--- src/rtl/spu_loader_pkg.sv ---
// Shared constants and types for the instruction-memory loader.
package spu_loader_pkg;

    // Instruction memory depth in 32-bit words and its word-address width.
    localparam int IMEM_DEPTH = 2048;
    localparam int ADDR_W     = 11;

    // Number of header (count) bytes that precede the instruction bytes.
    localparam int HDR_LEN    = 2;

    // Loader session states.
    typedef enum logic [2:0] {
        ST_IDLE   = 3'd0,
        ST_CNT_HI = 3'd1,
        ST_CNT_LO = 3'd2,
        ST_DATA   = 3'd3,
        ST_CSUM   = 3'd4,
        ST_DONE   = 3'd5,
        ST_ERR    = 3'd6
    } loader_state_e;

endpackage

--- src/rtl/imem_loader_byte_packer.sv ---
// Packs a stream of bytes (most significant byte first) into 32-bit words.
// The three earlier bytes sit in a shift register and the incoming byte
// completes the word, so 'word' is valid in the same cycle 'full' is high.
module byte_packer (
    input  logic        clk,
    input  logic        reset,
    input  logic        clear,
    input  logic        push,
    input  logic [7:0]  din,
    output logic        full,
    output logic [31:0] word
);

    logic [23:0] shreg_q, shreg_d;
    logic [1:0]  idx_q, idx_d;

    // Next shift-register contents and byte index.
    always_comb begin
        shreg_d = shreg_q;
        idx_d   = idx_q;
        if (clear) begin
            shreg_d = 24'h00_0000;
            idx_d   = 2'd0;
        end else if (push) begin
            shreg_d = {shreg_q[15:0], din};
            idx_d   = idx_q + 2'd1;
        end else begin
            shreg_d = shreg_q;
            idx_d   = idx_q;
        end
    end

    // Packer state registers.
    always_ff @(posedge clk) begin
        if (reset) begin
            shreg_q <= 24'h00_0000;
            idx_q   <= 2'd0;
        end else begin
            shreg_q <= shreg_d;
            idx_q   <= idx_d;
        end
    end

    assign full = push && !clear && (idx_q == 2'd3);
    assign word = {shreg_q, din};

endmodule

--- src/rtl/imem_loader.sv ---
// Loads a host byte stream (count, instruction bytes, XOR checksum) into the
// instruction memory while holding the CPU in reset.
module imem_loader
    import spu_loader_pkg::*;
#(
    parameter int IMEM_DEPTH = spu_loader_pkg::IMEM_DEPTH,
    parameter int ADDR_W     = spu_loader_pkg::ADDR_W
) (
    input  logic              clk,
    input  logic              reset,
    input  logic              start,
    input  logic              byte_valid,
    input  logic [7:0]        byte_data,
    output logic              byte_ready,
    output logic              imem_we,
    output logic [ADDR_W-1:0] imem_addr,
    output logic [31:0]       imem_wdata,
    output logic              cpu_hold,
    output logic              load_done,
    output logic              load_error
);

    localparam logic [15:0]       DEPTH16  = 16'(IMEM_DEPTH);
    localparam logic [ADDR_W:0]   WL_ONE   = (ADDR_W + 1)'(1);
    localparam logic [ADDR_W-1:0] ADDR_ONE = ADDR_W'(1);
    localparam logic [ADDR_W-1:0] ADDR_MAX = {ADDR_W{1'b1}};

    loader_state_e     state_q, state_d;
    logic [7:0]        cnt_hi_q, cnt_hi_d;
    logic [ADDR_W:0]   words_left_q, words_left_d;
    logic [7:0]        csum_q, csum_d;
    logic [ADDR_W-1:0] addr_q, addr_d;
    logic [31:0]       wdata_q, wdata_d;
    logic              we_q, we_d;
    logic              ready_q, ready_d;
    logic              hold_q, hold_d;
    logic              done_q, done_d;
    logic              err_q, err_d;

    logic              xfer_s;
    logic              begin_s;
    logic              push_s;
    logic              pack_full_s;
    logic [31:0]       pack_word_s;
    logic [15:0]       count_s;

    assign xfer_s  = byte_valid && ready_q;
    assign begin_s = start && (state_q == ST_IDLE);
    assign push_s  = xfer_s && (state_q == ST_DATA);
    assign count_s = {cnt_hi_q, byte_data};

    byte_packer u_packer (
        .clk   (clk),
        .reset (reset),
        .clear (begin_s),
        .push  (push_s),
        .din   (byte_data),
        .full  (pack_full_s),
        .word  (pack_word_s)
    );

    // Session FSM with count latch, remaining-word counter and checksum.
    always_comb begin
        state_d      = state_q;
        cnt_hi_d     = cnt_hi_q;
        words_left_d = words_left_q;
        csum_d       = csum_q;
        case (state_q)
            ST_IDLE: begin
                if (begin_s) begin
                    state_d      = ST_CNT_HI;
                    cnt_hi_d     = 8'h00;
                    words_left_d = '0;
                    csum_d       = 8'h00;
                end else begin
                    state_d = ST_IDLE;
                end
            end
            ST_CNT_HI: begin
                if (xfer_s) begin
                    cnt_hi_d = byte_data;
                    state_d  = ST_CNT_LO;
                end else begin
                    state_d = ST_CNT_HI;
                end
            end
            ST_CNT_LO: begin
                if (xfer_s && (count_s >= 16'd1) && (count_s <= DEPTH16)) begin
                    words_left_d = count_s[ADDR_W:0];
                    state_d      = ST_DATA;
                end else if (xfer_s) begin
                    state_d = ST_ERR;
                end else begin
                    state_d = ST_CNT_LO;
                end
            end
            ST_DATA: begin
                if (xfer_s) begin
                    csum_d = csum_q ^ byte_data;
                end else begin
                    csum_d = csum_q;
                end
                if (pack_full_s) begin
                    words_left_d = words_left_q - WL_ONE;
                    state_d      = (words_left_q == WL_ONE) ? ST_CSUM : ST_DATA;
                end else begin
                    state_d = ST_DATA;
                end
            end
            ST_CSUM: begin
                if (xfer_s) begin
                    state_d = (byte_data == csum_q) ? ST_DONE : ST_ERR;
                end else begin
                    state_d = ST_CSUM;
                end
            end
            ST_DONE: state_d = ST_IDLE;
            ST_ERR:  state_d = ST_IDLE;
            default: state_d = ST_IDLE;
        endcase
    end

    // Next values of the registered outputs; flags follow the next state.
    always_comb begin
        we_d    = pack_full_s;
        wdata_d = pack_full_s ? pack_word_s : wdata_q;
        if (begin_s) begin
            addr_d = '0;
        end else if (we_q && (addr_q != ADDR_MAX)) begin
            addr_d = addr_q + ADDR_ONE;
        end else begin
            addr_d = addr_q;
        end
        ready_d = (state_d == ST_CNT_HI) || (state_d == ST_CNT_LO) ||
                  (state_d == ST_DATA)   || (state_d == ST_CSUM);
        hold_d  = (state_d != ST_IDLE);
        done_d  = (state_d == ST_DONE);
        if (state_d == ST_ERR) begin
            err_d = 1'b1;
        end else if (begin_s) begin
            err_d = 1'b0;
        end else begin
            err_d = err_q;
        end
    end

    // State, counter and output registers.
    always_ff @(posedge clk) begin
        if (reset) begin
            state_q      <= ST_IDLE;
            cnt_hi_q     <= 8'h00;
            words_left_q <= '0;
            csum_q       <= 8'h00;
            addr_q       <= '0;
            wdata_q      <= 32'h0000_0000;
            we_q         <= 1'b0;
            ready_q      <= 1'b0;
            hold_q       <= 1'b0;
            done_q       <= 1'b0;
            err_q        <= 1'b0;
        end else begin
            state_q      <= state_d;
            cnt_hi_q     <= cnt_hi_d;
            words_left_q <= words_left_d;
            csum_q       <= csum_d;
            addr_q       <= addr_d;
            wdata_q      <= wdata_d;
            we_q         <= we_d;
            ready_q      <= ready_d;
            hold_q       <= hold_d;
            done_q       <= done_d;
            err_q        <= err_d;
        end
    end

    assign byte_ready = ready_q;
    assign imem_we    = we_q;
    assign imem_addr  = addr_q;
    assign imem_wdata = wdata_q;
    assign cpu_hold   = hold_q;
    assign load_done  = done_q;
    assign load_error = err_q;

endmodule

--- config.mk ---
export PLATFORM = ihp-sg13g2
export DESIGN_NAME = imem_loader
export DESIGN_NICKNAME = d
export VERILOG_FILES = /design/src/rtl/spu_loader_pkg.sv /design/src/rtl/imem_loader_byte_packer.sv /design/src/rtl/imem_loader.sv
export SDC_FILE = /design/constraint.sdc
export NUM_CORES = 1
export LEC_CHECK = 0
export ABC_AREA = 1
export BUFFER_PORTS_ARGS = -buffer_cell sg13g2_buf_2
export CORE_ASPECT_RATIO = 1.4
export CORE_MARGIN = 25
export CORE_UTILIZATION = 55
export DETAILED_ROUTE_END_ITERATION = 10
export PLACE_DENSITY = 0.8
export SYNTH_ARGS = -nofsm -noshare
export SYNTH_HDL_FRONTEND = slang
export SYNTH_SLANG_ARGS = --single-unit
--- constraint.sdc ---
create_clock -name clk -period 1.8 [get_ports clk]
set_clock_uncertainty 0.2 [all_clocks]
set_input_delay 0.45 -clock clk [delete_from_list [all_inputs] [get_ports clk]]
set_output_delay 0.45 -clock clk [all_outputs]
set_load 0.05 [all_outputs]
; ---- After elaboration in Yosys (flattened, before gate mapping)
; Index checks and enable logic that the tools add are counted.
[classes]
addsub = 3
order_cmp = 2
n_eq_ne = 19
muxes = 20
bitwise = 1
reduce_logical = 22
[op_table]
columns = op, n
row1 = 12-bit two-way mux, 3
row2 = 12-bit case mux with 3 select lines, 1
row3 = 8-bit case mux with 2 select lines, 2
row4 = 8-bit two-way mux, 3
row5 = "16-bit by 1-bit greater-or-equal comparator with 1-bit output, second input constant", 1
row6 = "16-bit by 12-bit less-or-equal comparator with 1-bit output, second input constant", 1
row7 = 3-bit case mux with 5 select lines, 1
row8 = "12-bit by 1-bit equality test with 1-bit output, second input constant", 1
row9 = "3-bit by 2-bit equality test with 1-bit output, second input constant", 4
row10 = "3-bit equality test, second input constant", 4
row11 = 3-bit two-way mux, 4
row12 = "12-bit by 1-bit subtractor with 12-bit output, second input constant", 1
row13 = "11-bit by 1-bit adder with 11-bit output, second input constant", 1
row14 = "11-bit inequality test, second input constant", 1
row15 = 8-bit equality test, 1
row16 = 1-bit logical AND, 8
row17 = "2-bit inequality test, second input constant", 4
row18 = 8-bit XOR, 1
row19 = "3-bit by 1-bit equality test with 1-bit output, second input constant", 2
row20 = 2-bit two-way mux, 3
row21 = 3-bit AND reduction, 2
row22 = 2-bit nonzero test, 3
row23 = 3-bit nonzero test, 2
row24 = 4-bit AND reduction, 1
row25 = 8 further kinds, 12
[word_totals]
reg_bits = 105
out_inout_bits = 48
elab_cells = 80

; ---- Longest topological paths before layout
; Gate-level depths: netlist of run 1.
[depth]
depth_word = 11
ltp_mapped = 12
mapped_depth_nobuf = 11

; ---- Hierarchy
; A second synthesis of run 1 with hierarchy kept.
[hier_totals]
hier_cells = 616
area_unflattened_um2 = 9659.4
[modules_own_cells]
columns = module, n_inst, cells_each, area_each_um2, seq_area_each_um2
row1 = imem_loader, 1, 491, 7351.5, 3870.1
row2 = byte_packer, 1, 125, 2307.9, 1273.7

; ---- Worst setup path before layout of run 1
; No wires, ideal clock.
[synth_timing]
path_type = in2reg
start = input port byte_data[1]
end = register words_left_q[10]
setup_time_ps = 121
arrival_ps = 1376
required_ps = 1479
setup_slack_ps = 103
cell_stages = 12
cell_sequence = buf_2 -> nor2_1 -> nand2_1 -> nor2_1 -> nand2_1 -> nand2_1 -> nand3_1 -> nand2_2 -> nand2_2 -> buf_4 -> nor3_1 -> nor2_1
[synth_between]
elab_chain_len = 5
elab_cells_between_ends = 6
cone_classes = order compare (2) / eq/ne (1) / reduce/logical (3)
[synth_lines]
columns = item, line
row1 = start: declaration, imem_loader.sv:13  ; input logic [7:0] byte_data,
row2 = 16-bit by 1-bit greater-or-equal comparator with 1-bit output, imem_loader.sv:88  ; if (xfer_s && (count_s >= 16'd1) && (count_s <= DEPTH16)) begin
row3 = 1-bit logical AND, imem_loader.sv:88
row4 = 1-bit logical AND (*), imem_loader.sv:88
row5 = 2-bit inequality test (no line) (*), n/a
row6 = 4-bit AND reduction (no line) (*), n/a
row7 = end signal: assignment, imem_loader.sv:164  ; words_left_q <= words_left_d;
row8 = end: declaration, imem_loader.sv:30  ; logic [ADDR_W:0] words_left_q, words_left_d;
; Mark *: on every way between the ends. The rest lies on a longest branch, timed or not.
; A chain may end at the register's enable or synchronous reset.

; ---- Final worst setup path of run 1
[layout_timing]
start = register addr_q[2] (netlist: imem_addr[2])
end = register addr_q[0] (netlist: imem_addr[0])
[layout_between]
elab_chain_len = 2
[layout_lines]
columns = item, line
row1 = start: declaration, imem_loader.sv:32  ; logic [ADDR_W-1:0] addr_q, addr_d;
row2 = start signal: assignment, imem_loader.sv:166  ; addr_q <= addr_d;
row3 = 11-bit inequality test, imem_loader.sv:129  ; end else if (we_q && (addr_q != ADDR_MAX)) begin
row4 = 1-bit logical AND, imem_loader.sv:129
; Every way passes these cells.

==> results of run 1 <==
[stage by stage]
| stage | setup WS, ns | util [%] | setup TNS [ns] | area, um2 | std cells |
|---|---|---|---|---|---|
| floorplan | 0.103 | - | 0 | 10000 | 698 |
| global placement | 0.0574 | 65.2 | 0 | 10700 | 782 |
| detailed placement | 0.0155 | 65.2 | 0 | 10700 | 782 |
| CTS | 0.0861 | 70.0 | 0 | 11500 | 806 |
| global route | -0.00144 | 70.1 | -0.00144 | 11600 | 808 |
| finish | 0.120 | 70.1 | 0 | 11600 | 808 |
[synth_stat cells, types with 2 or more instances]
library cell	n	area share, %
dfrbpq_1	105	55
a21oi_1	94	9.2
o21ai_1	82	8.0
nand2_1	66	5.2
inv_1	58	3.4
nor2_1	50	3.9
nand3_1	29	2.8
buf_1	28	2.2
xnor2_1	15	2.3
nor3_1	13	1.3
nand2b_1	8	0.78
a22oi_1	7	0.82
buf_2	7	0.68
nor2b_1	7	0.68
nand2_2	4	0.47
buf_4	3	0.47
nor2b_2	3	0.41
xor2_1	3	0.47
nor2_2	2	0.23
[sequential cells by signal (all words and copies together), names as in the netlist]
name / cells
imem_wdata: 32
u_packer.shreg_q: 24
words_left_q: 12
imem_addr: 11
cnt_hi_q: 8
csum_q: 8
state_q: 3
u_packer.idx_q: 2
byte_ready: 1
cpu_hold: 1
imem_we: 1
load_done: 1
load_error: 1
[kinds of logic after synthesis]
family / count (synthesis)
AND/OR/NAND/NOR: 189
AO/OA/AOI/OAI: 184
flip-flops: 105
XOR/XNOR: 18
buffers and inverters: 97
other: 1
[where the power goes]
part | internal (mW) | switching [mW]
clock network | 1.34 | 0.666
logic | 0.137 | 0.278
registers | 3.25 | 0.0346
total | 4.73 | 0.979
[tightest hold or removal path, delay by kind of cell, from the launching register on]
kind / cells / cell delay [ns]
flops: 1 / 0.17
compound gates: 1 / 0.05
buf+inv: 1 / 0.03
[area by class of cell]
| cell class | instances | area, um2 | area share [%] |
|---|---|---|---|
| sequential | 105 | 5150 | 44.6 |
| multi-input combinational | 391 | 3490 | 30.2 |
| timing repair buffer | 124 | 1040 | 8.98 |
| tie | 105 | 762 | 6.60 |
| clock buffer | 17 | 749 | 6.49 |
| inverter | 59 | 323 | 2.80 |
| clock inverter | 7 | 38.1 | 0.330 |
[routing by layer]
layer	vias to the layer above	GRT usage, %	share of wire [%]
Metal1	2369	-	-
Metal2	2077	21.8	56
Metal3	179	9.98	37
Metal4	0	0.371	6.2
Metal5	-	0	0
[what timing repair did]
action	4_1_cts	5_1_grt
setup buffers	0	2
gates resized for setup	0	2
endpoints found under the setup margin	0	4
[how the worst max path moves through the flow]
stage / start / to / slack (ns) / cells after the start
5_1_grt: imem_addr[0] / imem_addr[0] / -0.001 / 11
3_3_place_gp: byte_data[4] / words_left_q[9] / 0.06 / 13
3_5_place_dp: byte_data[2] / words_left_q[9] / 0.02 / 13
4_1_cts: imem_addr[0] / imem_addr[0] / 0.09 / 11
2_1_floorplan: byte_data[1] / words_left_q[10] / 0.10 / 12
6_report: imem_addr[2] / imem_addr[0] / 0.12 / 11
==> flow_metrics.tcl, run 1 <==
set metrics [dict create \
    crit_family "simple AND/OR/NAND/NOR gates" \
    grt_pass1_vias 4362 \
    leakagePower_nw 377 \
    power.density_mw_per_mm2 494 \
    cts_buffer_depth 2 \
    port-buffer-count 59 \
    end_kind "flip-flop" \
    post-route-min-period_ns 1.68 \
    drv_fanout 1 \
    drt_iter0_markers 340 \
    synthXorXnorAreaFrac_pct 2.82 \
    grt_overflow 0 \
    crit_path_frequent_cell "nor2b_2" \
    cts_tree "done" \
    critPathArrivalTime_ns 1.64 \
    synth_comb_area_leader "compound AO/OA/AOI/OAI gates" \
    start_util_pct 56.3 \
    dr_wl_metal3_mm 6.85 \
    cp_max_fo 7 \
    fin_crit_sh_pct 93.3 \
    die_h_um 204 \
    setup_viol 0 \
    rows 40 \
    htree_levels 4 \
    required_ns 1.76 \
    place.gp.congestion 0.500 \
    dr_wl_metal4_mm 1.13 \
    clock-sinks 105 \
    min_path_cells 2 \
    grt.total_usage_pct 7.69 \
    vias_per_cell 5.72 \
    grt_first_pass_wirelength_mm 28.5 \
    rrSetupSlack_ns 0.12 \
    yosys_warnings 1 \
    clk_latency_ns 0.30 \
    holdPathEnd "imem_wdata[26]" \
    crit_buf_inv 1 \
    synth.distinct_cells 29 \
    vdd_drop_max_mv 6.34 \
    hold_path_startpoint "imem_wdata[26]" \
    taps 0 \
    fin_total_pwr_mw 5.71 \
    worst_hold_path_type "flip-flop to flip-flop" \
    antenna_found_initial 0 \
    maxSlewHeadroom_pct 88.3 \
    ys_seq_elements 105 \
    cp_cell_sequence "nand3_1 > nor2b_2 > nand3_1 > nor2b_2 > nand2_1 > nor2b_2 > nand2b_1 > nand2_2 > buf_1 > nor2b_1 > nor3_1" \
    dieArea_mm2 0.0325 \
    outcome "finished, violations left" \
    cts_buffers 17 \
    nets 815 \
    drv_slew 0 \
    path_clk_slew_ns 0.03 \
    drt-total-wl_mm 18.3 \
    hold_violations 0 \
    final_cell_mix "tiehi (105), dfrbpq_1 (103), a21oi_1 (94)" \
    rr_startpoint "imem_addr[2]" \
    cts_hold_buf 0 \
    avgSynthCellArea_um2 15.6 \
    drcViolationCount 0 \
    whs_ns 0.0841 \
    antenna_cells 0 \
    ys.flop_type "dfrbpq_1" \
    layout_commonest_cell "tiehi" \
    synth_simple_gate_area_share_pct 16.7 \
    io_pins 60 \
    reg2reg_to "imem_addr[0]" \
    drv_cap 0 \
    syn_area_mm2 0.00928 \
    die_w_um 160 \
    area.growth.synth_to_final_pct 24.5 \
    num_vias 4625 \
    fmax_mhz 595 \
    ff2ff_path_depth 11 \
    ys_seq_area_share_pct 55.4 \
    synthCells 594 \
    wl_per_cell_um 22.6 \
    worst_pin_slew_ns 0.293 \
    synth_compound_area_share_pct 18.2 \
    coreArea_mm2 0.0165 \
    fillers 776 \
    cpMaxStageDelayCell "dfrbpq_1" \
    ant_nets 0 \
    worstSetupPathType "flip-flop to flip-flop" \
    dp_hpwl_mm 14.2 \
    root_buffer "buf_8" \
    violations "fanout limit" \
    dr.pass1.iters 5 \
    synth_mux_area_share_pct 0 \
    drive_gt1_share_pct 11.9 \
    startpoint_type "flip-flop" \
    cpPeakStageDelay_ns 0.22 \
    wl_metal2_mm 10.3 \
    grt_max_degree 17 \
]
(Power assumes the default switching activity.)
==> inputs of run 2 (changes only) <==
--- a/config.mk
+++ b/config.mk
@@ -7,11 +7,13 @@
 export LEC_CHECK = 0
 export ABC_AREA = 1
 export BUFFER_PORTS_ARGS = -buffer_cell sg13g2_buf_2
+export CELL_PAD_IN_SITES_DETAIL_PLACEMENT = 1
+export CELL_PAD_IN_SITES_GLOBAL_PLACEMENT = 1
 export CORE_ASPECT_RATIO = 1.4
 export CORE_MARGIN = 25
-export CORE_UTILIZATION = 55
+export CORE_UTILIZATION = 46
 export DETAILED_ROUTE_END_ITERATION = 10
-export PLACE_DENSITY = 0.8
+export PLACE_DENSITY = 0.83
 export SYNTH_ARGS = -nofsm -noshare
 export SYNTH_HDL_FRONTEND = slang
 export SYNTH_SLANG_ARGS = --single-unit
==> run 2 against run 1 <==
  * The flow still finishes with violations (fanout limit)
  * Core utilization shrank 12 points
  * Global-route usage is essentially flat
  * Via count shrank 1.4%
  * Routed wire length grew 13%
  * Combinational power grew 3%
  * Critical path type unchanged
  * Critical endpoint is now imem_addr[6]
==> flow_metrics.tcl, run 2 (synthesis results as in run 1) <==
set metrics [dict create \
    setup_viol 0 \
    startpoint_type "flip-flop" \
    critPathArrivalTime_ns 1.64 \
    grt_max_degree 17 \
    start_util_pct 46.7 \
    vdd_drop_max_mv 20.2 \
    maxSlewHeadroom_pct 88.9 \
    clock-sinks 105 \
    cts_hold_buf 0 \
    antenna_found_initial 0 \
    dr.pass1.iters 4 \
    whs_ns 0.0896 \
    pwr-share-clk_pct 35.4 \
    coreArea_mm2 0.0199 \
    place_area_mm2 0.0108 \
    instances_no_fill 809 \
    seqPwrFrac_pct 57.1 \
    ant_nets 0 \
    fin_crit_sh_pct 92.3 \
    comb_power_share_pct 7.4 \
    dp_cells 783 \
    layout_commonest_cell "tiehi" \
    taps 0 \
    post-route-min-period_ns 1.66 \
    hold_violations 0 \
    antenna_cells 0 \
    vias_per_cell 5.64 \
    cts_buffer_depth 2 \
    cts_tree "done" \
    wl_per_cell_um 25.5 \
    num_vias 4561 \
    outcome "finished, violations left" \
    p_sw_mw 1.02 \
    required_ns 1.78 \
    io_pins 60 \
    pre_cts_ws_ns -0.0792 \
    worstSetupPathType "flip-flop to flip-flop" \
    worst_pin_slew_ns 0.279 \
    drcViolationCount 0 \
    place.gp.congestion 0.535 \
    switching_share_pct 17.7 \
    clk_latency_ns 0.30 \
    final_area_mm2 0.0116 \
    grt_pass1_vias 4738 \
    fin_ws_ns 0.139 \
    dieArea_mm2 0.0371 \
    intPower_mw 4.74 \
    fillers 1397 \
    die_h_um 218 \
    grt_overflow 0 \
    cts_buffers 17 \
    power.density_mw_per_mm2 497 \
    largest_reg_flops 32 \
    die_w_um 170 \
    area.growth.synth_to_final_pct 24.7 \
    root_buffer "buf_8" \
    drv_fanout 1 \
    fmax_mhz 602 \
    grt_first_pass_wirelength_mm 32.5 \
    dp_hpwl_mm 15.8 \
    port-buffer-count 59 \
    leakagePower_nw 486 \
    drt_iter0_markers 212 \
    path_clk_slew_ns 0.03 \
    drv_cap 0 \
    final_cell_mix "tiehi (105), dfrbpq_1 (103), a21oi_1 (94)" \
    rows 44 \
    htree_levels 4 \
    grt.total_usage_pct 7.72 \
    drt-total-wl_mm 20.6 \
    end_kind "flip-flop" \
    drv_slew 0 \
    violations "fanout limit" \
    drive_gt1_share_pct 12.4 \
    nets 816 \
    worst_hold_path_type "flip-flop to flip-flop" \
    cp_max_fo 8 \
]
==> run 2: cell count changes in the layout (fill, tap and decap cells not counted), sizes merged <==
cell	change
buf	+1
==> run 2: worst paths after layout <==
kind / to / slack (ns) / from / cells after the start
setup / recovery: imem_addr[6] / 0.14 / imem_addr[2] / 11
hold reg to reg: imem_wdata[2] / 0.09 / imem_wdata[2] / 2
setup reg to reg: imem_addr[6] / 0.14 / imem_addr[2] / 11
hold / removal: imem_wdata[2] / 0.09 / imem_wdata[2] / 2
==> run 2: cell type report <==
cell class | instances | area, um2 | share of cell area, %
sequential | 105 | 5150 | 44.5
inverter | 59 | 323 | 2.79
clock inverter | 7 | 38.1 | 0.329
multi-input combinational | 391 | 3490 | 30.2
tie | 105 | 762 | 6.59
clock buffer | 17 | 749 | 6.48
timing repair buffer | 125 | 1050 | 9.11
==> run 2: critical path, cell delays in order (launching register included) <==
cell and delay, ns:
dfrbpq_1 0.22, nand3_1 0.15, nor2b_2 0.08, nand3_1 0.13, nor2b_2 0.10, nand2_1 0.10, nor2b_2 0.10, nand2b_1 0.11
buf_1 0.16, nand3_1 0.07, nand2_1 0.06, nor2_1 0.06
==> run 2: through the flow <==
step / total power, mW / TNS, ns / utilization, %
3_3_place_gp: 3.71 / 0 / 54.1
6_report: 5.75 / 0 / 58.2
3_5_place_dp: 3.73 / -0.349 / 54.1
2_1_floorplan: 3.60 / 0 / -
5_1_grt: 5.93 / -0.0337 / 58.2
4_1_cts: 5.78 / 0 / 58.1
==> run 2: power by group through the flow <==
| stage | clock, mW | sequential (mW) | combinational [mW] |
|---|---|---|---|
| 2_1_floorplan | 0 | 3.32 | 0.287 |
| 3_3_place_gp | 0 | 3.31 | 0.400 |
| 3_5_place_dp | 0 | 3.32 | 0.416 |
| 4_1_cts | 2.07 | 3.29 | 0.420 |
| 5_1_grt | 2.16 | 3.29 | 0.481 |
| 6_report | 2.04 | 3.29 | 0.428 |
==> run 2: routing by layer <==
metal | global-route usage [%] | wire (um) | share of wire [%] | vias up
Metal5 | 0 | 0 | 0 | -
Metal4 | 0.335 | 660 | 3.2 | 0
Metal3 | 10.3 | 7730 | 37 | 98
Metal2 | 21.5 | 12200 | 59 | 2084
Metal1 | - | - | - | 2379
==> run 2: timing repair <==
action	CTS	global route
setup buffers	0	2
setup endpoints to repair	0	8
resized for setup	0	3
